`src/rtl/tff_ctrl_pkg.sv`:
```
// Shared types for the T-flip-flop register controller: FSM states, op codes, round-robin helpers.
// Optional shift operation is enabled with TREG_SHIFT_EN.
package tff_ctrl_pkg;

  typedef enum logic [1:0] {IDLE, GRANT, APPLY, ACK} state_e;
  typedef enum logic [1:0] {OP_LD, OP_CNT, OP_SH} op_e;

  localparam op_e RR_RST = OP_LD;

`ifdef TREG_SHIFT_EN
  localparam int NUM_REQ = 3;
`else
  localparam int NUM_REQ = 2;
`endif

  function automatic op_e rr_next(op_e w);
    if (int'(w) == NUM_REQ - 1) return OP_LD;
    else return op_e'(w + 2'd1);
  endfunction

  function automatic logic req_of(logic [NUM_REQ-1:0] req, op_e op);
    logic r = 1'b0;
    for (int i = 0; i < NUM_REQ; i++)
      if (op == op_e'(i[1:0])) r = req[i];
    return r;
  endfunction

  // Walk from the favoured requester in round-robin order; first active one wins.
  function automatic op_e rr_pick(logic [NUM_REQ-1:0] req, op_e ptr);
    op_e  cand  = ptr;
    op_e  w     = ptr;
    logic found = 1'b0;
    for (int i = 0; i < NUM_REQ; i++) begin
      if (!found && req_of(req, cand)) begin
        w     = cand;
        found = 1'b1;
      end
      cand = rr_next(cand);
    end
    return w;
  endfunction

endpackage

```
`src/rtl/t_ff_cell.sv`:
```
// Single T flip-flop: toggles when t is high, synchronous active-high clear.
module t_ff_cell (
  input  logic clk,
  input  logic clr,
  input  logic t,
  output logic q,
  output logic qbar
);

  logic q_q, q_d;

  always_comb q_d = q_q ^ t;

  always_ff @(posedge clk) begin
    if (clr) q_q <= 1'b0;
    else     q_q <= q_d;
  end

  assign q    = q_q;
  assign qbar = ~q_q;

endmodule

```
`src/rtl/tff_reg_ctrl.sv`:
```
// Round-robin controller turning load/increment requests into toggle vectors for a T-FF register.
// Define TREG_SHIFT_EN to add a third requester (shift right, sh_in enters at the MSB).
module tff_reg_ctrl
  import tff_ctrl_pkg::*;
#(
  parameter int WIDTH = 4
) (
  input  logic             clk,
  input  logic             clr,
  input  logic             ld_req,
  input  logic [WIDTH-1:0] ld_data,
  output logic             ld_ack,
  input  logic             cnt_req,
  output logic             cnt_ack,
`ifdef TREG_SHIFT_EN
  input  logic             sh_req,
  input  logic             sh_in,
  output logic             sh_ack,
`endif
  output logic [WIDTH-1:0] q,
  output logic [WIDTH-1:0] qbar,
  output logic [WIDTH-1:0] t_vec,
  output logic             busy
);

  state_e             state_q, state_d;
  op_e                op_q, op_d;
  op_e                rr_q, rr_d;
  logic [WIDTH-1:0]   ld_data_q, ld_data_d;
  logic [WIDTH-1:0]   t_reg_q, t_reg_d;
  logic [NUM_REQ-1:0] req_vec;
  logic [WIDTH-1:0]   t_inc;
  logic               carry;
`ifdef TREG_SHIFT_EN
  logic               sh_in_q, sh_in_d;

  assign req_vec = {sh_req, cnt_req, ld_req};
`else
  assign req_vec = {cnt_req, ld_req};
`endif

  // Increment toggles: bit i flips when all lower bits are 1 (all-ones wraps to zero).
  always_comb begin
    t_inc = '0;
    carry = 1'b1;
    for (int i = 0; i < WIDTH; i++) begin
      t_inc[i] = carry;
      carry    = carry & q[i];
    end
  end

  always_comb begin
    state_d   = state_q;
    op_d      = op_q;
    rr_d      = rr_q;
    ld_data_d = ld_data_q;
    t_reg_d   = t_reg_q;
`ifdef TREG_SHIFT_EN
    sh_in_d   = sh_in_q;
`endif
    case (state_q)
      IDLE: begin
        if (|req_vec) begin
          op_d      = rr_pick(req_vec, rr_q);
          rr_d      = rr_next(op_d);
          ld_data_d = ld_data;
`ifdef TREG_SHIFT_EN
          sh_in_d   = sh_in;
`endif
          state_d   = GRANT;
        end
      end
      GRANT: begin
        case (op_q)
          OP_LD:   t_reg_d = ld_data_q ^ q;
          OP_CNT:  t_reg_d = t_inc;
`ifdef TREG_SHIFT_EN
          OP_SH:   t_reg_d = {sh_in_q, q[WIDTH-1:1]} ^ q;
`endif
          default: t_reg_d = '0;
        endcase
        state_d = APPLY;
      end
      APPLY:   state_d = ACK;
      ACK:     state_d = IDLE;
      default: state_d = IDLE;
    endcase
  end

  always_ff @(posedge clk) begin
    if (clr) begin
      state_q   <= IDLE;
      op_q      <= OP_LD;
      rr_q      <= RR_RST;
      ld_data_q <= '0;
      t_reg_q   <= '0;
`ifdef TREG_SHIFT_EN
      sh_in_q   <= 1'b0;
`endif
    end else begin
      state_q   <= state_d;
      op_q      <= op_d;
      rr_q      <= rr_d;
      ld_data_q <= ld_data_d;
      t_reg_q   <= t_reg_d;
`ifdef TREG_SHIFT_EN
      sh_in_q   <= sh_in_d;
`endif
    end
  end

  // The bank only sees toggles during APPLY, so q changes on APPLY's closing edge.
  assign t_vec   = (state_q == APPLY) ? t_reg_q : '0;
  assign busy    = (state_q != IDLE);
  assign ld_ack  = (state_q == ACK) && (op_q == OP_LD);
  assign cnt_ack = (state_q == ACK) && (op_q == OP_CNT);
`ifdef TREG_SHIFT_EN
  assign sh_ack  = (state_q == ACK) && (op_q == OP_SH);
`endif

  for (genvar i = 0; i < WIDTH; i++) begin : g_cell
    t_ff_cell u_cell (
      .clk  (clk),
      .clr  (clr),
      .t    (t_vec[i]),
      .q    (q[i]),
      .qbar (qbar[i])
    );
  end

endmodule

```
`config.mk`:
```
export PLATFORM = asap7
export DESIGN_NAME = tff_reg_ctrl
export DESIGN_NICKNAME = d
export VERILOG_FILES = /design/src/rtl/tff_ctrl_pkg.sv /design/src/rtl/t_ff_cell.sv /design/src/rtl/tff_reg_ctrl.sv
export SDC_FILE = /design/constraint.sdc
export NUM_CORES = 1
export LEC_CHECK = 0
export ABC_AREA = 1
export ABC_CLOCK_PERIOD_IN_PS = 210
export BUFFER_PORTS_ARGS = -buffer_cell BUFx2_ASAP7_75t_R
export CAP_MARGIN = 20
export CORE_MARGIN = 1
export CORE_UTILIZATION = 50
export CORNER = BC
export CTS_CLUSTER_DIAMETER = 20
export DETAILED_ROUTE_END_ITERATION = 16
export HOLD_SLACK_MARGIN = 12.0
export PLACE_DENSITY_LB_ADDON = 0.2
export SLEW_MARGIN = 20
export SYNTH_ARGS = -nofsm -noshare
export SYNTH_HDL_FRONTEND = slang
export SYNTH_SLANG_ARGS = --single-unit
```
`constraint.sdc`:
```
# times in ps, capacitances in fF
create_clock -name clk -period 210 [get_ports clk]
set_clock_uncertainty 10 [all_clocks]
set_input_delay 21 -clock clk [delete_from_list [all_inputs] [get_ports clk]]
set_output_delay 21 -clock clk [all_outputs]
set_load 5 [all_outputs]
```
# ---- Word-level counts from Yosys, hierarchy flattened
# Index checks and enable logic that the tools add are counted.
# Widths: inputs -> output; s select.
dict set report word_totals {
  regBits 18
  latchBits 0
  ramBits 0
  romBits 0
  inputBits 8
  out_inout_bits 15
  elab_cells 64
  n_memories 0
}
dict set report op_classes {
  n_addsub 2
  mul 0
  n_div 0
  n_lt_le_gt_ge 0
  n_eq_ne 9
  shift 0
  mux 22
  bitwise_logic 11
  n_reduce_logical 11
}
# operator n
set ops {}
lappend ops {{$mux 2} 8}
lappend ops {{$mux 1} 11}
lappend ops {{$eq 2x1->1 const B} 4}
lappend ops {{$eq 2x2->1 const B} 4}
lappend ops {{$logic_not 2->1} 4}
lappend ops {{$pmux 2 s4} 1}
lappend ops {{$pmux 4 s2} 1}
lappend ops {{$add 2x1->2 const B} 2}
lappend ops {{$mux 4} 1}
lappend ops {{$not 1->1} 4}
lappend ops {{$xor 1x1->1} 4}
lappend ops {{$xor 4x4->4} 1}
lappend ops {{$logic_and 1x1->1} 3}
lappend ops {{$and 1x1->1} 2}
lappend ops {{$ne 2x2->1 const B} 1}
lappend ops {{$reduce_and 2->1} 1}
lappend ops {{$reduce_bool 2->1} 1}
lappend ops {{$reduce_or 2->1} 1}
lappend ops {{$logic_not 1->1} 1}

# ---- Logic depth before layout (Yosys ltp)
# Gate-level depths: netlist (run 1).
dict set report depth {
  ltp_word 15
  mapped_depth 4
  mapped_depth_nobuf 4
}

# ---- By module
# Synthesis (run 1) repeated with hierarchy kept, for this count alone.
dict set report unflattened {
  cells_unflattened 117
  area_unflattened_um2 14.755
}
# mod n_inst cells_per_inst area_each_um2 seq_area_each_um2
set by_module_without_submodules {}
lappend by_module_without_submodules {tff_reg_ctrl 1 89 11.197 4.082}
lappend by_module_without_submodules {t_ff_cell 4 7 0.889 0.292}

# ---- Worst setup path after synthesis (run 1)
# OpenSTA, ideal clock, no wires.
dict set report synth_timing {
  path_kind {reg2reg}
  startpoint {register state_q[0]}
  endpoint {register ld_data_q[0]}
  setup_time_ps 13.9
  arrival_ps 130.4
  required_ps 186.1
  slack_ps 55.7
  stages_incl_launch_ff 5
  n_path_buf 0
  period_less_slack_ps 154.3
  cell_sequence {DFFHQNx1 -> NAND2x2 -> INVx1 -> AO21x1 -> AOI21x1}
}
dict set report synth_via {
  elab_chain_len 2
}
# element line
set synth_lines {}
lappend synth_lines {{start: declaration} tff_reg_ctrl.sv:26} ;# state_e state_q, state_d;
lappend synth_lines {{start signal: assignment} tff_reg_ctrl.sv:101} ;# state_q <= state_d;
lappend synth_lines {{$logic_not 2->1} tff_reg_ctrl.sv:61} ;# case (state_q)
lappend synth_lines {{$reduce_and 2->1 (no line)} n/a}
lappend synth_lines {{end signal: assignment} tff_reg_ctrl.sv:104} ;# ld_data_q <= ld_data_d;
lappend synth_lines {{end: declaration} tff_reg_ctrl.sv:29} ;# logic [WIDTH-1:0] ld_data_q, ld_data_d;
# Every way passes these cells.
# A chain may end at the register's enable or synchronous reset.

# ---- Worst setup path in the final report (run 1)
dict set report layout_timing {
  startpoint {register state_q[1]}
  endpoint {output port t_vec[0]}
}
dict set report layout_via {
  elab_chain_len 2
}
# element line
set layout_lines {}
lappend layout_lines {{$eq 2x2->1} tff_reg_ctrl.sv:113} ;# assign t_vec = (state_q == APPLY) ? t_reg_q : '0;
lappend layout_lines {{$mux 4} tff_reg_ctrl.sv:113}
lappend layout_lines {{end: declaration} tff_reg_ctrl.sv:22} ;# output logic [WIDTH-1:0] t_vec,
# Every way passes these cells.

==> results of run 1 <==
==> cell usage in the layout, fill, tap and decap left out, drive strengths merged <==
| cell type | netlist | layout |
|---|---|---|
| NOR2 | 7 | 7 |
| NAND3 | 1 | 1 |
| OAI21 | 2 | 2 |
| DFFHQN | 18 | 18 |
| AND2 | 3 | 3 |
| OA211 | 1 | 1 |
| AOI21 | 19 | 19 |
| AND3 | 6 | 6 |
| XOR2 | 4 | 4 |
| INV | 15 | 15 |
| AOI211 | 1 | 1 |
| NAND2 | 16 | 16 |
| AO21 | 15 | 15 |
| BUF | 14 | 44 |
==> repair_timing <==
item,CTS,global route
endpoints found under the hold margin,12,0
resized for setup,0,0
setup buffers,0,0
hold buffers,18,0
==> cell families after synthesis <==
logic type      Yosys count
xor+xnor                  4
buf+inv                  29
compound gates           38
flops                    18
simple gates             33
==> worst reg2reg max path: stages, from the launching register on <==
cell and delay, ps:
DFFHQNx1 59, NAND2x2 23, INVx1 23, AO21x1 22, AOI21x1 9, BUFx2 16
==> area by class of cell <==
| class | instances | share of cell area (%) |
|---|---|---|
| well taps | 38 | 6.13 |
| clock buffers | 4 | 1.86 |
| repair buffers | 40 | 16.1 |
| multi-input cells | 75 | 43.0 |
| inverters | 15 | 3.79 |
| flip-flops and latches | 18 | 29.1 |
==> where the power goes <==
part	total, mW	switching [mW]	internal [mW]
registers	0.151	0.00979	0.142
logic	0.0849	0.0498	0.0350
clock network	0.0744	0.0435	0.0309
total	0.311	0.103	0.208
==> synthesized netlist by cell type, drive strengths merged <==
master,count
AOI21,19
OA211,1
BUF,14
AO21,15
AND3,6
NAND2,16
XOR2,4
NOR2,7
INV,15
OAI21,2
DFFHQN,18
NAND3,1
AND2,3
AOI211,1
==> routing by layer <==
layer	vias up	wire, µm	GRT usage, %
M1	443	-	-
M2	539	101	12.7
M3	52	130	13.2
M4	14	15	1.81
M5	0	12	2.73
M6	0	0	0
M7	-	0	0
==> registers in the layout, summed over array words and instances (netlist names) <==
name	count
ld_data_q	4
state_q	2
g_cell.u_cell.q	4
t_reg_q	4
rr_q	2
op_q	2
==> worst min path at each step <==
stage          slack, ps            to
2_1_floorplan         16  ld_data_q[0]
3_3_place_gp          28       rr_q[1]
3_5_place_dp          28       rr_q[1]
4_1_cts               14       op_q[1]
5_1_grt               15       rr_q[0]
6_report              14       op_q[1]
==> through the flow <==
stage	hold WS [ps]	setup WS (ps)	total power, mW
2_1_floorplan	16.2	55.7	0.221
3_3_place_gp	28.3	55.9	0.231
3_5_place_dp	28.3	51.4	0.233
5_1_grt	15.2	14.2	0.319
6_report	13.9	19.3	0.311
4_1_cts	13.7	19.3	0.312
==> results.txt, run 1 <==
status -> finished, final reports clean
antenna-violating nets left -> 0
RD Place Congestion -> 0.471
Placed Instance Area -> 16.4 µm²
Clock Path Buffers -> 2
Hold Path Depth -> 3
final wirelength -> 259 µm
PwrDens -> 17200 mW/mm²
fin. max-slew vios -> 0
Setup crit start kind -> register
Vias -> 1048
number of fillers in the final layout -> 167
H-Tree Depth -> 1
Synth area leader -> DFFHQNx1
nets@finish -> 161
critical-path maximum fanout -> 8
complex-gate fraction of the synthesized area -> 27.5%
synthesized-area fraction occupied by and/or/nand/nor cells -> 20.9%
placed wire-length estimate -> 197 µm
initial drt markers -> 39
Seq cells post-synth -> 18
adder and majority gate portion of the synthesized area -> 0%
CTS clk-pin slew, worst paths -> 25 ps
r2r setup slk -> 42 ps
vias in the first global route -> 1092
clk sinks -> 18
Area Growth Syn to Fin -> 22.7%
via/cell ratio -> 5.52
worst skew pair latency -> 34 ps
Initial Util -> 53.2%
delay-heaviest family, CP -> flip-flops
leakage -> 10.4 nW
Yosys Warn Count -> 1
Synth Cell Area -> 14.7 µm²
wire length per cell -> 1.36 µm
TritonCTS Buffers -> 3
slowest cell on the critical path -> DFFHQNx1
Unique masters post-synth -> 17
share of cells above drive strength 1 -> 36.8%
DRC Markers -> 0
Port Buffers -> 22
Root Buffer -> BUFx2
drt pass-1 iters -> 2
grt ovf -> 0
xor/xnor share of the synthesized area -> 4.36%
Final min period -> 191 ps
Crit. End Element -> output pin
Syn Area/Cell -> 0.121 µm²
Tcrit/Tclk final -> 90.8%
# setup viols final -> 0
core area -> 27.7 µm²
RSZ-0062 raised after global routing -> no
min-delay src -> clr
final core utilization -> 65.2%
Setup crit end -> t_vec[0]
register area -> 5.25 µm²
sequential-to-total area share from yosys stat -> 35.6%
Syn Nets -> 130
DIE WIDTH -> 7.43 µm
crit-path cells -> INVx2 -> AND3x1 -> BUFx2
crit path kind -> reg2out
CP arrival -> 160 ps
design area -> 18.1 µm²
Peak Freq -> 5240 MHz
critical path depth in cells -> 3
top-area cell type share of the netlist area -> 35.6%
largest family of logic cells by synthesized area -> compound AO/OA/AOI/OAI gates
Final Non-Filler Cells -> 190
first-pass GRT wire length -> 457 µm
crit path buf inv count -> 2
multi-input combinational cell area -> 7.77 µm²
Final Hold Fails -> 0
CTS tree -> done
peak supply drop -> 0.00632 V
chip height -> 7.43 µm
launch point of the critical path -> state_q[1]
Core Rows -> 19
Crit path required time -> 179 ps
R2R Path Start -> state_q[0]
Synth Instances -> 122
max-cap violations -> 0
IO Count -> 23
Rel. slew slack -> 78.1%
Placed Cells -> 168
largest stage delay on the critical path -> 56 ps
Post-Route Setup TNS -> 0 ps
die area -> 55.1 µm²
largest net degree at the start of global routing -> 18
ANT cells -> 0
Area contributors post-synth -> DFFHQNx1, AOI21x1, AO21x1, NAND2x1, BUFx2
Hold Path Class -> in2reg
Worst Max-Slew Pin Slew -> 69.9 ps
Worst R2R Path Depth -> 5
capturing point of the worst reg2reg path -> ld_data_q[3]
total track usage -> 6.27%
(Power assumes the default switching activity.)
==> run 2, diff against run 1 <==
--- a/config.mk
+++ b/config.mk
@@ -10,7 +10,7 @@
 export BUFFER_PORTS_ARGS = -buffer_cell BUFx2_ASAP7_75t_R
 export CAP_MARGIN = 20
 export CORE_MARGIN = 1
-export CORE_UTILIZATION = 50
+export CORE_UTILIZATION = 58
 export CORNER = BC
 export CTS_CLUSTER_DIAMETER = 20
 export DETAILED_ROUTE_END_ITERATION = 16
==> run 2 against run 1 <==
  * Register-to-register slack about the same
  * Via count rose by 1.3%
  * Sequential power barely moved
  * Sequential share of layout area rose by 0.094 points
  * Sequential cell count unchanged
  * Largest cell class unchanged
==> results.txt, run 2 (synthesis gave the netlist of run 1 again) <==
status -> finished, final reports clean
antenna-violating nets left -> 0 (unchanged)
R2R Path Start -> state_q[0]
Post-Route Setup TNS -> 0 ps (unchanged)
drt pass-1 iters -> 2 (unchanged)
ANT cells -> 0 (unchanged)
DIE WIDTH -> 7.04 µm (-5.2%)
Setup crit end -> t_vec[2]
chip height -> 7.04 µm (-5.2%)
first-pass GRT wire length -> 447 µm (-2.2%)
Final Non-Filler Cells -> 188 (-1.1%)
Placed Cells -> 166 (-1.2%)
crit path kind -> reg2out
placed wire-length estimate -> 194 µm (-1.4%)
core area -> 24.1 µm² (-13%)
launch point of the critical path -> state_q[1]
Final min period -> 192 ps (+1.44 ps)
CP arrival -> 161 ps (about the same)
Sw Pwr -> 0.103 mW (-0.39%)
max-cap violations -> 0 (unchanged)
Hold Path Class -> in2reg
final wirelength -> 257 µm (-0.77%)
# setup viols final -> 0 (unchanged)
Crit path required time -> 179 ps (about the same)
WHS -> 13.5 ps (-0.321 ps)
RSZ-0062 raised after global routing -> no
r2r setup slk -> 41 ps (about the same)
setup bufs post-CTS -> 0 (unchanged)
critical path depth in cells -> 3 (unchanged)
delay-heaviest family, CP -> flip-flops
peak supply drop -> 0.00587 V (-7.0%)
most frequent cells in the layout -> BUFx2, AOI21x1, DFFHQNx1, NAND2x1, AO21x1
Clk pwr share -> 23.9% (about the same)
CTS clk-pin slew, worst paths -> 24 ps (about the same)
DRC Markers -> 0 (unchanged)
sequential share of power -> 48.8% (about the same)
Initial Util -> 61.0% (+7.8 points)
Comb power frac -> 27.3% (about the same)
largest stage delay on the critical path -> 56 ps (about the same)
via/cell ratio -> 5.65 (+2.4%)
most common cell after layout, fill and taps aside -> BUFx2
initial drt markers -> 18 (-54%)
slowest cell on the critical path -> DFFHQNx1
leakage -> 10.4 nW (unchanged)
Worst Max-Slew Pin Slew -> 66.9 ps (-3.03 ps)
Tcrit/Tclk final -> 91.5% (+0.69 points)
Int Pwr -> 0.208 mW (about the same)
Area Growth Syn to Fin -> 22.3%
crit path buf inv count -> 2 (unchanged)
clk sinks -> 18 (unchanged)
Root Buffer -> BUFx2
Clock Path Buffers -> 2 (unchanged)
Peak Freq -> 5200 MHz (-0.75%)
Core Rows -> 18 (-1)
Crit. End Element -> output pin
IO Count -> 23 (unchanged)
Final Hold Fails -> 0 (unchanged)
nets@finish -> 161 (unchanged)
final core utilization -> 74.6% (+9.4 points)
vias in the first global route -> 1108 (+1.5%)
wire length per cell -> 1.37 µm (+0.28%)
die area -> 49.5 µm² (-10%)
TritonCTS Buffers -> 3 (unchanged)
overall power -> 0.310 mW (-0.13%)
fin. max-slew vios -> 0 (unchanged)
Vias -> 1062 (+1.3%)
worst skew pair latency -> 34 ps (about the same)
CTS tree -> done
largest net degree at the start of global routing -> 18 (unchanged)
total track usage -> 6.89% (+0.62 points)
PwrDens -> 17200 mW/mm² (+0.19%)
crit-path cells -> INVx2 -> AND3x1 -> BUFx2
Worst R2R Path Depth -> 5 (unchanged)
RD Place Congestion -> 0.488 (+3.6%)
capturing point of the worst reg2reg path -> ld_data_q[0]
Sw Ratio -> 33.1% (-0.085 points)
critical-path maximum fanout -> 8 (unchanged)
Setup crit start kind -> register
share of cells above drive strength 1 -> 36.8% (unchanged)
Rel. slew slack -> 79.1% (+0.95 points)
H-Tree Depth -> 1 (unchanged)
Port Buffers -> 22 (unchanged)
grt ovf -> 0 (unchanged)
run 2: cell counts in the layout (fill, tap and decap cells not counted):
No cell type changed its count.
run 2: final cells by class:
| type | count | area, µm² |
|---|---|---|
| clock buffer | 4 | 0.335 |
| fill | 126 | 6.14 |
| inverter | 15 | 0.685 |
| multi-input combinational | 75 | 7.77 |
| sequential | 18 | 5.25 |
| tap | 36 | 1.05 |
| timing repair buffer | 40 | 2.92 |
run 2: power groups by stage:
stage          sequential [mW]  clock [mW]  combinational (mW)
2_1_floorplan            0.155           0              0.0660
3_3_place_gp             0.156           0              0.0748
3_5_place_dp             0.157           0              0.0759
4_1_cts                  0.151      0.0736              0.0849
5_1_grt                  0.152      0.0777              0.0884
6_report                 0.152      0.0740              0.0847
run 2: per-stage QoR:
step | worst slack, ps | instance area (µm²)
floorplan | 55.7 | 14.7
global placement | 55.7 | 16.4
detailed placement | 51.6 | 16.4
CTS | 19.0 | 18.0
global route | 13.2 | 18.0
finish | 17.8 | 18.0
run 2: what timing repair did:
action | in CTS | in global routing
setup endpoints to repair | 0 | 0
endpoints found under the hold margin | 12 | 0
resized for setup | 0 | 0
hold buffers | 18 | 0
run 2: per-layer routing:
layer / share of wire [%] / up-vias / wire [µm] / GRT usage [%]
M2: 37 / 553 / 94 / 13.0
M3: 53 / 51 / 136 / 15.5
M6: 0 / 0 / 0 / 0
M1: - / 443 / - / -
M7: 0 / - / 0 / 0
M5: 4.7 / 0 / 12 / 2.73
M4: 5.4 / 15 / 14 / 2.09
run 2: worst min path at each step:
stage | from | end | slack [ps] | cells past startpoint
global route | clr | op_q[1] | 15 | 3
global placement | rr_q[1] | rr_q[1] | 28 | 1
CTS | clr | op_q[1] | 14 | 3
detailed placement | ld_data[0] | ld_data_q[0] | 29 | 3
floorplan | ld_data[0] | ld_data_q[0] | 16 | 2
finish | clr | op_q[1] | 14 | 3
run 2: tightest hold or removal path, stage by stage:
cell     delay, ps
BUFx2           10
BUFx2           30
AOI21x1         10
==> run 3, diff against run 2 <==
--- a/config.mk
+++ b/config.mk
@@ -6,11 +6,11 @@
 export NUM_CORES = 1
 export LEC_CHECK = 0
 export ABC_AREA = 1
-export ABC_CLOCK_PERIOD_IN_PS = 210
+export ABC_CLOCK_PERIOD_IN_PS = 180
 export BUFFER_PORTS_ARGS = -buffer_cell BUFx2_ASAP7_75t_R
 export CAP_MARGIN = 20
 export CORE_MARGIN = 1
-export CORE_UTILIZATION = 58
+export CORE_UTILIZATION = 54
 export CORNER = BC
 export CTS_CLUSTER_DIAMETER = 20
 export DETAILED_ROUTE_END_ITERATION = 16
==> constraint.sdc (replaced) <==
# times in ps, capacitances in fF
create_clock -name clk -period 180 [get_ports clk]
set_clock_uncertainty 10 [all_clocks]
set_input_delay 18 -clock clk [delete_from_list [all_inputs] [get_ports clk]]
set_output_delay 18 -clock clk [all_outputs]
set_load 5 [all_outputs]
==> run 3 against run 2 <==
  * Critical path type unchanged
  * Die area increased by 5.3%
  * First-iteration DRC count decreased by 72%
  * Cell area increased by 4.5%
  * Combinational power increased by 29%
  * Final cell count increased by 5.3%
  * Clock-buffer cell count unchanged
  * Sequential power increased by 16%
  * Global-route usage about the same
  * Power increased by 20%
  * Sequential cell count unchanged
  * Critical endpoint is now cnt_ack
  * Clock power increased by 17%
==> results.txt, run 3 (synthesis gave the netlist of run 1 again) <==
fin. max-slew vios -> 0 (unchanged)
Final Hold Fails -> 0 (unchanged)
Hold Path Depth -> 4 (+1)
Tcrit/Tclk final -> 97.3%
Post-Route Setup TNS -> 0 ps (unchanged)
first-pass GRT wire length -> 454 µm (+1.6%)
# setup viols final -> 0 (unchanged)
TritonCTS Buffers -> 3 (unchanged)
Crit path required time -> 152 ps (-27 ps)
most common cell after layout, fill and taps aside -> BUFx2
Vias -> 1124 (+5.8%)
Rel. slew slack -> 82.5% (+3.4 points)
peak supply drop -> 0.00788 V (+34%)
multi-input combinational cell area -> 7.83 µm² (+0.75%)
Crit. End Element -> output pin
nets@finish -> 169 (+5.0%)
Core Rows -> 19 (+1)
crit path kind -> reg2out
antenna-violating nets left -> 0 (unchanged)
core area -> 26.6 µm² (+10%)
RD Place Congestion -> 0.462 (-5.3%)
leakage -> 11.2 nW (+7.8%)
Final min period -> 175 ps
register area -> 5.28 µm² (+0.56%)
RSZ-0062 raised after global routing -> no
largest net degree at the start of global routing -> 13 (-5)
clk sinks -> 18 (unchanged)
Area Growth Syn to Fin -> 27.8%
initial drt markers -> 5 (-13)
drt pass-1 iters -> 2 (unchanged)
Setup crit start kind -> register
vias in the first global route -> 1135 (+2.4%)
WHS -> 11.5 ps (-1.99 ps)
wire length per cell -> 1.35 µm (-0.99%)
PwrDens -> 19700 mW/mm² (+14%)
total track usage -> 6.87% (-0.023 points)
Clock Path Buffers -> 2 (unchanged)
share of cells above drive strength 1 -> 41.3% (+4.4 points)
IO Count -> 23 (unchanged)
Root Buffer -> BUFx2
chip height -> 7.22 µm (+2.6%)
final wirelength -> 268 µm (+4.3%)
Placed Instance Area -> 16.4 µm² (+0.36%)
Hold Path Class -> in2reg
DIE WIDTH -> 7.22 µm (+2.6%)
Initial Util -> 55.4% (-5.6 points)
status -> finished, final reports clean
CTS clk-pin slew, worst paths -> 25 ps (about the same)
grt ovf -> 0 (unchanged)
Peak Freq -> 5710 MHz
DRC Markers -> 0 (unchanged)
design area -> 18.8 µm² (+4.5%)
number of fillers in the final layout -> 154 (+22%)
ANT cells -> 0 (unchanged)
worst skew pair latency -> 34 ps (about the same)
Worst Max-Slew Pin Slew -> 56.1 ps (-10.8 ps)
via/cell ratio -> 5.68 (+0.49%)
Port Buffers -> 22 (unchanged)
most frequent cells in the layout -> BUFx2, AOI21x1, DFFHQNx1, NAND2x1, AO21x1
final core utilization -> 70.8% (-3.8 points)
CTS tree -> done
overall power -> 0.371 mW (+20%)
CP arrival -> 147 ps (-14 ps)
max-cap violations -> 0 (unchanged)
die area -> 52.2 µm² (+5.3%)
placed wire-length estimate -> 189 µm (-2.4%)
Worst R2R Path Depth -> 6 (+1)
H-Tree Depth -> 1 (unchanged)
critical-path maximum fanout -> 7 (-1)
run 3: cell count changes in the layout (fill, tap and decap cells not counted), sizes merged:
cell  previous run  this run
BUF             44        52
run 3: path summary, 6_finish.rpt:
kind | to | from | slack, ps
worst max-delay path | cnt_ack | state_q[0] | 5
worst min-delay path | rr_q[1] | cnt_req | 12
worst max register to register | ld_data_q[0] | state_q[0] | 11
worst min register to register | rr_q[1] | rr_q[1] | 29
run 3: timing repair:
| action | CTS | global route |
|---|---|---|
| gates resized for setup | 2 | 1 |
| endpoints found under the setup margin | 6 | 2 |
| setup buffers | 1 | 1 |
| hold buffers | 24 | 0 |
| hold endpoints to repair | 12 | 0 |
run 3: cell type report:
cell class,instances,area share [%]
well taps,38,5.89
repair buffers,48,19.1
inverters,15,3.64
multi-input cells,75,41.6
flip-flops and latches,18,28.0
clock buffers,4,1.78
run 3: metrics by stage:
step / setup WS (ps) / cells
2_1_floorplan: 25.7 / 122
3_3_place_gp: 26.3 / 168
3_5_place_dp: 21.7 / 168
4_1_cts: 0.449 / 197
5_1_grt: 1.36 / 198
6_report: 4.94 / 198
run 3: critical path, cell delays in order (launching register included):
cell and delay, ps:
DFFHQNx2 57, INVx2 16, AND3x1 20, BUFx2 19
run 3: power by group:
group          switching [mW]  total (mW)  internal, mW
registers              0.0101       0.176         0.166
clock network          0.0508      0.0868        0.0360
logic                  0.0614       0.109        0.0473
run 3: layer usage:
layer	global-route usage (%)	wire length, µm	share of wire, %	vias to the layer above
M6	0	0	0	0
M1	-	-	-	459
M3	14.0	135	50	57
M4	2.46	22	8.2	15
M5	3.02	11	4.1	0
M2	14.1	99	37	593
M7	0	0	0	-
